File: config.mk
export PLATFORM = asap7
export DESIGN_NAME = watch_scan_ctrl
export DESIGN_NICKNAME = d
export VERILOG_FILES = /design/src/rtl/watch_scan_ctrl_pkg.sv /design/src/rtl/watch_scan_ctrl_tick_gen.sv /design/src/rtl/watch_scan_ctrl.sv
export SDC_FILE = /design/constraint.sdc
export NUM_CORES = 1
export LEC_CHECK = 0
export ABC_AREA = 1
export BUFFER_PORTS_ARGS = -buffer_cell BUFx2_ASAP7_75t_R
export CAP_MARGIN = 0
export CELL_PAD_IN_SITES_DETAIL_PLACEMENT = 0
export CELL_PAD_IN_SITES_GLOBAL_PLACEMENT = 1
export CORE_ASPECT_RATIO = 0.9
export CORE_UTILIZATION = 39
export CORNER = WC
export CTS_CLUSTER_DIAMETER = 20
export DETAILED_ROUTE_END_ITERATION = 6
export MAX_ROUTING_LAYER = M5
export PLACE_DENSITY = 0.87
export SLEW_MARGIN = 20
export SYNTH_ARGS = -nofsm -noshare
export SYNTH_HDL_FRONTEND = slang
export SYNTH_HIERARCHICAL = 1
export SYNTH_MINIMUM_KEEP_SIZE = 0
export SYNTH_SLANG_ARGS = --single-unit
export TNS_END_PERCENT = 50
File: constraint.sdc
# times in ps, capacitances in fF
create_clock -name clk -period 410 [get_ports clk]
set_input_delay 82 -clock clk [delete_from_list [all_inputs] [get_ports clk]]
set_output_delay 82 -clock clk [all_outputs]
set_load 2 [all_outputs]
File: src/rtl/watch_scan_ctrl_pkg.sv
// ----------------------------------------------------------------------------
// watch_scan_ctrl_pkg
//   Shared constants for the debug-watch scan controller: default datapath
//   widths, the scan_state encodings seen on the scan_state port, and the
//   one-hot codes used on src_sel to pick the display source.
// ----------------------------------------------------------------------------
package watch_scan_ctrl_pkg;

  localparam int DATA_WIDTH    = 32;
  localparam int ADDR_WIDTH    = 32;
  localparam int REG_NUM_WIDTH = 5;

  // scan_state encodings
  localparam logic [1:0] ST_RUN   = 2'd0;
  localparam logic [1:0] ST_PAUSE = 2'd1;
  localparam logic [1:0] ST_STEP  = 2'd2;

  // src_sel one-hot codes
  localparam logic [3:0] SRC_INSTR = 4'b1000;
  localparam logic [3:0] SRC_REG   = 4'b0100;
  localparam logic [3:0] SRC_ALU   = 4'b0010;
  localparam logic [3:0] SRC_MEM   = 4'b0001;

endpackage

File: src/rtl/watch_scan_ctrl_tick_gen.sv
// ----------------------------------------------------------------------------
// watch_scan_ctrl_tick_gen
//   Free-running 32-bit divider that produces a one-clk scan tick on each
//   rising edge of the selected divider bit.
// Ports:
//   clk       system clock
//   reset     asynchronous, active-high reset
//   slow_sel  1 = watch cnt[DIV_SLOW], 0 = watch cnt[DIV_FAST]
//   tick      registered one-clk pulse per rising edge of the selected bit
// ----------------------------------------------------------------------------
module watch_scan_ctrl_tick_gen #(
  parameter int DIV_FAST = 24,
  parameter int DIV_SLOW = 27
) (
  input  logic clk,
  input  logic reset,
  input  logic slow_sel,
  output logic tick
);

  logic [31:0] cnt;
  logic        sel_bit;
  logic        prev_bit;
  logic        slow_sel_d;
  logic        sel_switch;

  assign sel_bit    = slow_sel ? cnt[DIV_SLOW] : cnt[DIV_FAST];
  // On the cycle slow_sel changes, prev_bit still belongs to the other
  // divider bit, so any "edge" seen then is bogus and is masked.
  assign sel_switch = slow_sel ^ slow_sel_d;

  always_ff @(posedge clk or posedge reset) begin
    if (reset) begin
      cnt        <= '0;
      prev_bit   <= 1'b0;
      slow_sel_d <= 1'b0;
      tick       <= 1'b0;
    end else begin
      cnt        <= cnt + 32'd1;
      prev_bit   <= sel_bit;
      slow_sel_d <= slow_sel;
      tick       <= sel_bit & ~prev_bit & ~sel_switch;
    end
  end

endmodule

File: src/rtl/watch_scan_ctrl.sv
// ----------------------------------------------------------------------------
// watch_scan_ctrl
//   Sequences the CPU debug-watch path: generates scan ticks, steps the
//   register-watch index and memory-watch address (auto on ticks in RUN, or
//   one step per button press while paused), and registers the selected
//   watch source onto the 7-seg display word.
// Ports:
//   clk, reset      clock and asynchronous active-high reset
//   slow_sel        tick rate select (1 = slow divider bit)
//   src_sel         one-hot display source: [3] instr [2] reg [1] alu [0] mem
//   pause           level, stops auto-advance
//   step            level button, each rising edge advances once while paused
//   hold            level, freezes disp_data/disp_valid
//   instr_w, reg_w, alu_w, mem_w   watch sources
//   tick            one-clk scan tick
//   reg_watch_num   register-watch index
//   mem_watch_addr  memory-watch address
//   disp_data       registered display word
//   disp_valid      display word came from a valid one-hot selection
//   scan_state      RUN / PAUSE / STEP
// ----------------------------------------------------------------------------
module watch_scan_ctrl
  import watch_scan_ctrl_pkg::*;
#(
  parameter int DIV_FAST   = 24,
  parameter int DIV_SLOW   = 27,
  parameter int REG_NUM    = 32,
  parameter int ADDR_W     = ADDR_WIDTH,
  parameter int DATA_W     = DATA_WIDTH,
  parameter int MEM_STRIDE = 4,
  parameter int MEM_LIMIT  = 128
) (
  input  logic                       clk,
  input  logic                       reset,
  input  logic                       slow_sel,
  input  logic [3:0]                 src_sel,
  input  logic                       pause,
  input  logic                       step,
  input  logic                       hold,
  input  logic [DATA_W-1:0]          instr_w,
  input  logic [DATA_W-1:0]          reg_w,
  input  logic [DATA_W-1:0]          alu_w,
  input  logic [DATA_W-1:0]          mem_w,
  output logic                       tick,
  output logic [$clog2(REG_NUM)-1:0] reg_watch_num,
  output logic [ADDR_W-1:0]          mem_watch_addr,
  output logic [DATA_W-1:0]          disp_data,
  output logic                       disp_valid,
  output logic [1:0]                 scan_state
);

  localparam int REG_W = $clog2(REG_NUM);
  localparam logic [REG_W-1:0] REG_LAST   = REG_W'(REG_NUM - 1);
  localparam logic [ADDR_W:0]  STRIDE_EXT = (ADDR_W+1)'(MEM_STRIDE);
  localparam logic [ADDR_W:0]  LIMIT_EXT  = (ADDR_W+1)'(MEM_LIMIT);

  function automatic logic [REG_W-1:0] next_reg(input logic [REG_W-1:0] n);
    return (n == REG_LAST) ? '0 : n + 1'b1;
  endfunction

  // One extra bit so a+stride cannot overflow before the limit compare.
  function automatic logic [ADDR_W-1:0] next_addr(input logic [ADDR_W-1:0] a);
    logic [ADDR_W:0] sum;
    sum = {1'b0, a} + STRIDE_EXT;
    return (sum >= LIMIT_EXT) ? '0 : sum[ADDR_W-1:0];
  endfunction

  watch_scan_ctrl_tick_gen #(
    .DIV_FAST (DIV_FAST),
    .DIV_SLOW (DIV_SLOW)
  ) u_tick_gen (
    .clk      (clk),
    .reset    (reset),
    .slow_sel (slow_sel),
    .tick     (tick)
  );

  logic       step_d;
  logic       step_rise;
  logic       advance;
  logic [1:0] state_next;

  // step_d tracks the button in every state, so a press made while running
  // is consumed there and never replays on entering PAUSE.
  assign step_rise = step & ~step_d;

  always_comb begin
    state_next = scan_state;
    advance    = 1'b0;
    case (scan_state)
      ST_RUN: begin
        if (pause)     state_next = ST_PAUSE;
        else if (tick) advance    = 1'b1;
      end
      ST_PAUSE: begin
        if (!pause)         state_next = ST_RUN;
        else if (step_rise) state_next = ST_STEP;
      end
      ST_STEP: begin
        advance    = 1'b1;
        state_next = ST_PAUSE;
      end
      default: state_next = ST_RUN;
    endcase
  end

  always_ff @(posedge clk or posedge reset) begin
    if (reset) begin
      scan_state     <= ST_RUN;
      step_d         <= 1'b0;
      reg_watch_num  <= '0;
      mem_watch_addr <= '0;
    end else begin
      scan_state <= state_next;
      step_d     <= step;
      if (advance) begin
        reg_watch_num  <= next_reg(reg_watch_num);
        mem_watch_addr <= next_addr(mem_watch_addr);
      end
    end
  end

  logic [DATA_W-1:0] sel_data;
  logic              sel_ok;

  // Zero or multi-hot selections fall to the default: blank, not valid.
  always_comb begin
    sel_data = '0;
    sel_ok   = 1'b0;
    case (src_sel)
      SRC_INSTR: begin sel_data = instr_w; sel_ok = 1'b1; end
      SRC_REG:   begin sel_data = reg_w;   sel_ok = 1'b1; end
      SRC_ALU:   begin sel_data = alu_w;   sel_ok = 1'b1; end
      SRC_MEM:   begin sel_data = mem_w;   sel_ok = 1'b1; end
      default:   begin sel_data = '0;      sel_ok = 1'b0; end
    endcase
  end

  always_ff @(posedge clk or posedge reset) begin
    if (reset) begin
      disp_data  <= '0;
      disp_valid <= 1'b0;
    end else if (!hold) begin
      disp_data  <= sel_data;
      disp_valid <= sel_ok;
    end
  end

endmodule

==> flow_summary.toml, run 1 <==
[global_routing]
grt_first_pass_wirelength_um = 2970
vias_in_the_first_global_route = 6013
grt_util_all_layers = 0.110
grt_start_max_net_pins = 34
grt.overflow.total = 0

[critical_path]
critical_path_required_ps = 477
timing.reg2reg.worst_path_depth = 6
worst_reg_to_reg_setup_slack_ps = 40
timing.critical_path.to_type = "register"
worstReg2RegEnd = "u_tick_gen/cnt[25]$_DFF_PP0_"
cp_max_fo = 7
rr_startpoint = "u_tick_gen/cnt[0]$_DFF_PP0_"
timing_worst_setup_path_type = "register to register"
setup.worst_path.start_class = "register"
worstPathArrival_ps = 437

[min_path]
holdPathStages = 3
min_path_type = "input port to register"
worstHoldEndpoint = "disp_data[6]$_DFFE_PP0N_"
timing.hold.worst.start = "alu_w[6]"

[placement]
dpl.hpwl_um = 1590
post-place-ws_ps = 48.0
gp_congestion = 0.605
portBuffers = 183

[sta]
finalMaxSlewViolations = 0
timing.fmax_mhz = 2700
hold_violations = 0
fin_worst_skew_ps = 5.79
tns_ps = 0
final_critical_path_setup_slack_ps = 40.0
fin_crit_sh = 0.902
final_hold_slack_ps = 12.7
grt_setup_unrepaired = "no"
tightest_slew_ps = 196
finalSetupViolations = 0
slew_headroom = 0.387
layout_min_cycle_time_ps = 370

[cts]
clock_sinks = 77
cts_hold_buf = 2
clock_path_buffers = 2
ctsRootBufferMaster = "BUFx4"
cts.clk_slew.worst_paths_ps = 42
number_of_post_cts_setup_repair_buffers = 0
insertion_delay_ps = 94
htreeDepth = 3
post_cts_resize_count = 0
tritoncts = "done"
numCtsBuffers = 9

[yosys]
synthDistinctLibCells = 31
yosys_warnings = 33
syn_area_per_cell_um2 = 0.136
ys_ff_latch = 77
synth_cells = 618
synth.cell_area_um2 = 84.3
synth_seq_area_share = 0.346

[die]
placementRows = 51
effective_utilization_at_floorplan = 0.396
coreArea_um2 = 213
die_width_um = 17.5
die_h_um = 15.9
pin_count = 211
design.die.area_um2 = 279

[detailed_routing]
drt-vias-per-instance = 6.16
drt_wl_cell_um = 1.97
detailedRoute.firstIterationViolations = 84
route.antenna.remaining_nets = 0
drt_drc_violations_left = 0
drt-total-wl_um = 1950
detailroute.via_count = 6090
detailedRoute.firstPassIterationCount = 4

[finish]
num-fill-cells = 1165
share_of_layout_cells_above_drive_strength_1 = 0.355
nNetsFinal = 1020
mostFrequentLayoutCells = "BUFx2, NOR2x1, DFFASRHQNx1, TIEHIx1, NAND3x1"
synthToLayoutAreaGrowth_pct = 24.3
antenna_cells_inserted = 0
final_common_cell = "BUFx2"

[flow_run]
max_cap_viol_count = 0

[pwr]
p_leak_nw = 966
peakVddDrop_mv = 2.36
power_mw = 0.431
powerDensity_nw_per_um2 = 4120

[outcome]
run_status = "complete, no violations"
[critical path, cell delays in order (launching register included)]
cell and delay (ps):
DFFASRHQNx1 114, NOR2x2 42, NAND2x2 37, NOR2x2 46, NAND2x2 29, NOR2x1 22, XOR2x2 50
[kinds of logic (layout without fill, tap and decap cells)]
kind of cell           count (synthesis)  count (layout)  share of synthesized area
flip-flops                            77              77                      0.346
XOR/XNOR                              32              32                     0.0614
AO/OA/AOI/OAI                         81              81                      0.111
AND/OR/NAND/NOR                      304             304                      0.387
buffers and inverters                121             289                     0.0924
other                                  3             104                    0.00156
[cell usage after synthesis (all sizes together)]
library cell   n  area [um2]
AND5           1       0.117
AOI211         1       0.175
XOR2          27        4.34
NAND2         67        6.21
XNOR2          5       0.831
OR2            1      0.0875
AOI21         67        7.81
DFFASRHQN     77        29.2
BUF           55        4.86
INV           66        2.93
TIELO          1      0.0437
AND3          36        3.15
AOI22          1       0.146
NOR2          90        8.46
OAI21          5       0.583
TIEHI          2      0.0875
NAND3         69        11.1
AND2          40        3.56
AO21           5       0.437
OA21           2       0.204
[registers in the layout (all words and copies together) (netlist names)]
signal,cells
disp_data,32
u_tick_gen/cnt,28
mem_watch_addr,5
reg_watch_num,5
scan_state,2
disp_valid,1
step_d,1
u_tick_gen/prev_bit,1
u_tick_gen/slow_sel_d,1
u_tick_gen/tick,1
[layer usage]
| layer | share of wire | global-route usage | wire (um) |
|---|---|---|---|
| M3 | 0.43 | 0.153 | 830 |
| M7 | 0 | - | 0 |
| M5 | 0.11 | 0.0487 | 212 |
| M4 | 0.080 | 0.0234 | 155 |
| M6 | 0 | - | 0 |
| M2 | 0.39 | 0.194 | 751 |
[stage by stage]
stage,instance area [um2],instances,util
2_1_floorplan,88.7,719,-
3_5_place_dp,103,971,0.482
6_report,105,989,0.492
4_1_cts,105,989,0.492
3_3_place_gp,103,971,0.482
5_1_grt,105,989,0.492
[area by class of cell]
class,instances,area [um2],area share
Multi-Input combinational cell,417,47.2,0.451
Clock buffer,11,1.30,0.0124
Sequential cell,77,29.2,0.279
Tap cell,102,2.97,0.0284
Tie cell,104,4.55,0.0434
Clock inverter,5,0.700,0.00668
Inverter,66,2.95,0.0281
Timing Repair Buffer,207,15.9,0.152
[worst max-delay path by stage]
stage	startpoint	to	slack, ps	depth (start not counted)
floorplan	u_tick_gen/cnt[0]$_DFF_PP0_	u_tick_gen/cnt[27]$_DFF_PP0_	66	6
global placement	src_sel[2]	disp_data[4]$_DFFE_PP0N_	50	7
detailed placement	u_tick_gen/cnt[0]$_DFF_PP0_	u_tick_gen/cnt[25]$_DFF_PP0_	48	6
CTS	reg_watch_num[2]$_DFFE_PP0P_	reg_watch_num[2]	33	2
global route	reg_watch_num[2]$_DFFE_PP0P_	reg_watch_num[2]	24	2
finish	u_tick_gen/cnt[0]$_DFF_PP0_	u_tick_gen/cnt[25]$_DFF_PP0_	40	6
[power by group]
| group | leakage, nW | internal (mW) | switching (mW) |
|---|---|---|---|
| sequential | 169 | 0.148 | 0.0119 |
| combinational | 766 | 0.0691 | 0.0813 |
| clock | 30.7 | 0.0515 | 0.0688 |
(Power assumes the default switching activity.)
==> inputs of run 2 (changes only) <==
==> constraint.sdc (replaced) <==
# times in ps, capacitances in fF
create_clock -name clk -period 410 [get_ports clk]
set_input_delay 41 -clock clk [delete_from_list [all_inputs] [get_ports clk]]
set_output_delay 41 -clock clk [all_outputs]
set_load 2 [all_outputs]
==> run 2 against run 1 <==
Compared with the run above: clock skew grew 0.81 ps; critical endpoint is now u_tick_gen/cnt[21]$_DFF_PP0_; combinational power grew 9%; non-clock buffer count grew 87; global-route usage grew 0.36 points; die area is the same; core utilization grew 2.7 points.
==> flow_summary.toml, run 2 (same netlist as run 1, synthesis figures left out) <==
[critical_path]
critical_path.slowest_cell = "DFFASRHQNx1"
timing.critical_path.to_type = "register"
timing_worst_setup_path_type = "register to register"
worstPathArrival_ps = 432
worstPathBufferInverterCount = 0
path_cells = "NOR2x2 -> NAND2x1 -> NOR2x1 -> NAND2x1 -> OR2x2 -> AND2x4"
critical-path-max-stage-delay_ps = 121
critical_path_required_ps = 476
cp_max_fo = 3
worst_path_most_repeated_cell = "NAND2x1"
worst_path_dominant_cell_family = "simple AND/OR/NAND/NOR gates"
setup.worst_path.start_class = "register"

[die]
design.die.area_um2 = 279
die_h_um = 15.9
pin_count = 211
placementRows = 51
die_width_um = 17.5
coreArea_um2 = 213
effective_utilization_at_floorplan = 0.396

[pwr]
p_leak_nw = 1040
peakVddDrop_mv = 2.57
powerDensity_nw_per_um2 = 3990

[placement]
gp_congestion = 0.611
portBuffers = 183
dpl.hpwl_um = 1550

[sta]
tns_ps = 0
finalSetupViolations = 0
layout_min_cycle_time_ps = 367
final_hold_slack_ps = 1.01
slew_headroom = 0.346
hold_violations = 0
grt_setup_unrepaired = "no"
finalMaxSlewViolations = 0
timing.fmax_mhz = 2730
tightest_slew_ps = 209
fin_crit_sh = 0.894
fin_worst_skew_ps = 6.61

[detailed_routing]
drt_wl_cell_um = 1.85
drt_drc_violations_left = 0
drt-vias-per-instance = 6.01
detailedRoute.firstIterationViolations = 74
detailroute.via_count = 6463
drt-total-wl_um = 1990
route.antenna.remaining_nets = 0
detailedRoute.firstPassIterationCount = 3

[global_routing]
grt.overflow.total = 0
grt_first_pass_wirelength_um = 3120
grt_start_max_net_pins = 34
grt_util_all_layers = 0.114
vias_in_the_first_global_route = 6519

[cts]
numCtsBuffers = 9
htreeDepth = 3
clock_path_buffers = 2
cts.clk_slew.worst_paths_ps = 40
insertion_delay_ps = 94
cts_hold_buf = 91
ctsRootBufferMaster = "BUFx4"
tritoncts = "done"
clock_sinks = 77
number_of_post_cts_setup_repair_buffers = 0
post_cts_resize_count = 0

[finish]
mostFrequentLayoutCells = "BUFx2, NOR2x1, DFFASRHQNx1, TIEHIx1, NAND3x1"
seqCellArea_um2 = 29.2
multiInputGateArea_um2 = 47.2
layout_top_registers = "disp_data: 32 flops, u_tick_gen/cnt: 28 flops"
num-fill-cells = 1166
max_flop_register = "disp_data"
final_common_cell = "BUFx2"
synthToLayoutAreaGrowth_pct = 31.1
largest_reg_flops = 32
share_of_layout_cells_above_drive_strength_1 = 0.413
nNetsFinal = 1107
antenna_cells_inserted = 0

[flow_run]
max_cap_viol_count = 0

[min_path]
min_path_type = "input port to async pin"

[outcome]
run_status = "complete, no violations"
[run 2: final cells by class]
cell class,count,share of cell area
Multi-Input combinational cell,417,0.427
Sequential cell,77,0.264
Timing Repair Buffer,294,0.199
Tie cell,104,0.0412
Tap cell,102,0.0269
Inverter,66,0.0267
Clock buffer,12,0.0121
Clock inverter,4,0.00343
[run 2: where the power goes]
| part | internal, mW | switching, mW | leakage, nW |
|---|---|---|---|
| logic | 0.0794 | 0.0845 | 840 |
| clock network | 0.0501 | 0.0656 | 28.8 |
| registers | 0.148 | 0.0117 | 169 |
[run 2: path summary, 6_finish.rpt]
check                           slack (ps)                            to                           from  cells past startpoint
max in group asynchronous              253     disp_data[27]$_DFFE_PP0N_                          reset                      4
worst min-delay path                     1              step_d$_DFF_PP0_                          reset                      3
min in group clk                        21     disp_data[24]$_DFFE_PP0N_                      mem_w[24]                      5
worst min register to register          84     u_tick_gen/tick$_DFF_PP0_  u_tick_gen/prev_bit$_DFF_PP0_                      1
worst max-delay path                    43  u_tick_gen/cnt[21]$_DFF_PP0_    u_tick_gen/cnt[9]$_DFF_PP0_                      6
worst max register to register          43  u_tick_gen/cnt[21]$_DFF_PP0_    u_tick_gen/cnt[9]$_DFF_PP0_                      6
[run 2: worst register-to-register path, stage delays in order, from the launching register on]
cell	delay, ps
DFFASRHQNx1	121
NOR2x2	37
NAND2x1	47
NOR2x1	33
NAND2x1	36
OR2x2	38
AND2x4	26
[run 2: metal layers]
layer / vias up / track usage / wire (um)
M1: 2517 / - / -
M2: 3376 / 0.199 / 750
M3: 394 / 0.159 / 848
M4: 176 / 0.0244 / 174
M5: 0 / 0.0499 / 215
M6: 0 / - / 0
M7: - / - / 0
[run 2: metrics by stage]
| stage | area (um2) | utilization | total power, mW | setup slack (ps) | std cells |
|---|---|---|---|---|---|
| floorplan | 88.7 | - | 0.268 | 66.5 | 719 |
| global placement | 102 | 0.480 | 0.314 | 40.2 | 967 |
| detailed placement | 102 | 0.480 | 0.314 | 38.4 | 967 |
| CTS | 110 | 0.519 | 0.444 | 42.6 | 1074 |
| global route | 111 | 0.520 | 0.459 | 33.9 | 1076 |
| finish | 111 | 0.520 | 0.440 | 43.3 | 1076 |
==> inputs of run 3 (changes only) <==
--- a/config.mk
+++ b/config.mk
@@ -13,3 +13,3 @@
 export CORE_ASPECT_RATIO = 0.9
-export CORE_UTILIZATION = 39
+export CORE_UTILIZATION = 38
 export CORNER = WC
@@ -18,3 +18,3 @@
 export MAX_ROUTING_LAYER = M5
-export PLACE_DENSITY = 0.87
+export PLACE_DENSITY = 0.89
 export SLEW_MARGIN = 20
@@ -22,4 +22,2 @@
 export SYNTH_HDL_FRONTEND = slang
-export SYNTH_HIERARCHICAL = 1
-export SYNTH_MINIMUM_KEEP_SIZE = 0
 export SYNTH_SLANG_ARGS = --single-unit
==> constraint.sdc (replaced) <==
# times in ps, capacitances in fF
create_clock -name clk -period 410 [get_ports clk]
set_input_delay 123 -clock clk [delete_from_list [all_inputs] [get_ports clk]]
set_output_delay 123 -clock clk [all_outputs]
set_load 2 [all_outputs]
==> run 3 against run 2 <==
Compared with the run above: design area decreased by 23%; synthesized area decreased by 24%; clock power is 9% lower; global-route usage is 1.3 points lower; clock-buffer cell count shrank 1; routed wire length decreased by 28%; via count fell by 24%; power down 22%; sequential share of layout area rose by 7.8 points; largest power group is now sequential cells.
==> flow_summary.toml, run 3 <==
[outcome]
run_status = "complete, no violations"

[yosys]
synth.most_common_cell = "DFFASRHQNx1"
synth_seq_area_share = 0.457
post-synth-top-area-cell = "DFFASRHQNx1"
async_flop_share = 1.00
synthDistinctLibCells = 32
synth_top_area_frac = 0.457
ys_ff_latch = 77
yosys_warnings = 1
postSynth.topFlopCell = "DFFASRHQNx1"
synth_area_leaders = "DFFASRHQNx1, AO22x1, AO21x1, XOR2x2, OA21x2"
synth.cell_area_um2 = 63.9
synth.cells.most_frequent = "DFFASRHQNx1, INVx1, AO22x1, AO21x1, BUFx2"
syn_area_per_cell_um2 = 0.143
synth_cells = 446

[detailed_routing]
detailedRoute.firstIterationViolations = 87
detailedRoute.firstPassIterationCount = 3
detailroute.via_count = 4914
drt-total-wl_um = 1420
drt_drc_violations_left = 0
detail_route.wirelength.m2_um = 500
drt-vias-per-instance = 6.01
drt_wl_cell_um = 1.74
route.m4.wl_um = 182
routed-wl-m3_um = 630
route.antenna.remaining_nets = 0

[critical_path]
worst_reg_to_reg_setup_slack_ps = 11
rr_startpoint = "u_tick_gen.cnt[0]$_DFF_PP0_"
setup.worst_path.start_class = "register"
cp.depth = 7
critical-path-max-stage-delay_ps = 104
timing.critical_path.to_type = "register"
worstReg2RegEnd = "u_tick_gen.cnt[14]$_DFF_PP0_"
critical_path.slowest_cell = "DFFASRHQNx1"
worst_path_dominant_cell_family = "simple AND/OR/NAND/NOR gates"
path_cells = "NOR2x2 -> NAND2x2 -> NOR3x2 -> BUFx2 -> NAND2x1 -> NOR2x1 -> XOR2x2"
worstPathBufferInverterCount = 1
critical_path_required_ps = 474
timing.reg2reg.worst_path_depth = 7
timing_worst_setup_path_type = "register to register"
worstPathArrival_ps = 464
cp_max_fo = 4

[finish]
final_cell_area_um2 = 85.2
mostFrequentLayoutCells = "BUFx2, DFFASRHQNx1, TIEHIx1"
nNetsFinal = 861
share_of_layout_cells_above_drive_strength_1 = 0.429
largest_reg_flops = 32
final_common_cell = "BUFx2"
post-route-util = 0.516
max_flop_register = "disp_data"
antenna_cells_inserted = 0
synthToLayoutAreaGrowth_pct = 33.3
post_layout_nonfiller_instances = 818
layout_top_registers = "disp_data: 32 flops, u_tick_gen.cnt: 28 flops"

[placement]
post-place-ws_ps = 1.47
dpl.hpwl_um = 1180
gp_congestion = 0.603
postPlaceCellArea_um2 = 83.1
total_instance_count_after_detailed_placement = 795
portBuffers = 183

[pwr]
intPower_mw = 0.227
p_leak_nw = 893
peakVddDrop_mv = 1.30
power_mw = 0.342
switching_share = 0.334
powerDensity_nw_per_um2 = 4010
power_frac_clock = 0.311
power_frac_seq = 0.408
combPwrFrac = 0.281
netSwitchingPower_mw = 0.114

[cts]
numCtsBuffers = 9
cts.clk_slew.worst_paths_ps = 37
ctsRootBufferMaster = "BUFx4"
post_cts_resize_count = 0
insertion_delay_ps = 94
tritoncts = "done"
clock_sinks = 77
clock_path_buffers = 2
htreeDepth = 3

[sta]
finalMaxSlewViolations = 0
fin_worst_skew_ps = 6.66
tightest_slew_ps = 122
final_hold_slack_ps = 31.3
fin_crit_sh = 0.974
finalSetupViolations = 0
hold_violations = 0
tns_ps = 0
grt_setup_unrepaired = "yes"
final_critical_path_setup_slack_ps = 10.8
layout_min_cycle_time_ps = 399
slew_headroom = 0.618
timing.fmax_mhz = 2510

[die]
design.die.area_um2 = 224
effective_utilization_at_floorplan = 0.387
placementRows = 45
die_h_um = 14.3
pin_count = 211
coreArea_um2 = 165
die_width_um = 15.7

[global_routing]
grt_first_pass_wirelength_um = 2250
grt_start_max_net_pins = 43
grt.overflow.total = 0
vias_in_the_first_global_route = 4960
grt_util_all_layers = 0.101

[flow_run]
max_cap_viol_count = 0

[min_path]
worstHoldEndpoint = "step_d$_DFF_PP0_"
timing.hold.worst.start = "step"
min_path_type = "input port to register"
holdPathStages = 1
## run 3: cell types whose count changed after synthesis, sizes merged, moves of 6 or more
cell   delta
NOR2     -68
AND2     -33
BUF       -9
AOI21    -65
AND3     -22
OA21     +34
NAND3    -67
INV       +6
AO22     +52
NAND2    -45
AO21     +46
## run 3: repair_timing
| action | in CTS | in global routing |
|---|---|---|
| hold endpoints to repair | 0 | 0 |
| hold buffers | 0 | 0 |
| endpoints found under the setup margin | 1 | 7 |
| setup buffers | 1 | 6 |
## run 3: cells by family (layout without fill, tap and decap cells)
family                    Yosys count  count (layout)  synth area share
DFF                                77              77             0.457
and+or+nand+nor                    78              78             0.128
AOI/OAI and AO/OA                 143             143             0.242
buffers and inverters             118             298             0.102
other                               2             104           0.00137
xor gates and xnor gates           28              28            0.0707
## run 3: final cells by class
| cell class | instances | area [um2] |
|---|---|---|
| well taps | 90 | 2.62 |
| multi-input cells | 249 | 28.1 |
| flip-flops and latches | 77 | 29.2 |
| fillers | 880 | 80.1 |
| tie cells | 104 | 4.55 |
| inverters | 72 | 3.19 |
| clock inverters | 5 | 0.408 |
| clock buffers | 11 | 1.20 |
| repair buffers | 210 | 15.9 |
## run 3: power groups by stage
stage	Combinational, mW	Clock [mW]	Sequential (mW)
global route	0.102	0.114	0.140
CTS	0.0968	0.108	0.140
detailed placement	0.0962	0	0.143
floorplan	0.0611	0	0.142
global placement	0.0952	0	0.143
finish	0.0961	0.106	0.139
## run 3: worst register-to-register path, stage by stage (launching register included)
cell and delay, ps:
DFFASRHQNx1 104, NOR2x2 31, NAND2x2 34, NOR3x2 35, BUFx2 45, NAND2x1 31, NOR2x1 36, XOR2x2 55
## run 3: worst max-delay path by stage
| stage | end | from | slack (ps) |
|---|---|---|---|
| CTS | u_tick_gen.cnt[14]$_DFF_PP0_ | u_tick_gen.cnt[1]$_DFF_PP0_ | 4 |
| finish | u_tick_gen.cnt[14]$_DFF_PP0_ | u_tick_gen.cnt[0]$_DFF_PP0_ | 11 |
| floorplan | u_tick_gen.cnt[22]$_DFF_PP0_ | u_tick_gen.cnt[0]$_DFF_PP0_ | 5 |
| detailed placement | disp_data[4]$_DFFE_PP0N_ | src_sel[2] | 1 |
| global route | u_tick_gen.cnt[14]$_DFF_PP0_ | u_tick_gen.cnt[2]$_DFF_PP0_ | -4 |
| global placement | mem_watch_addr[6]$_DFFE_PP0P_ | pause | 9 |
## run 3: layer usage
metal	up-vias	global-route usage	share of wire
M7	-	-	0
M6	0	-	0
M5	0	0.0404	0.077
M4	121	0.0456	0.13
M3	358	0.143	0.44
M2	2543	0.157	0.35
M1	1892	-	-
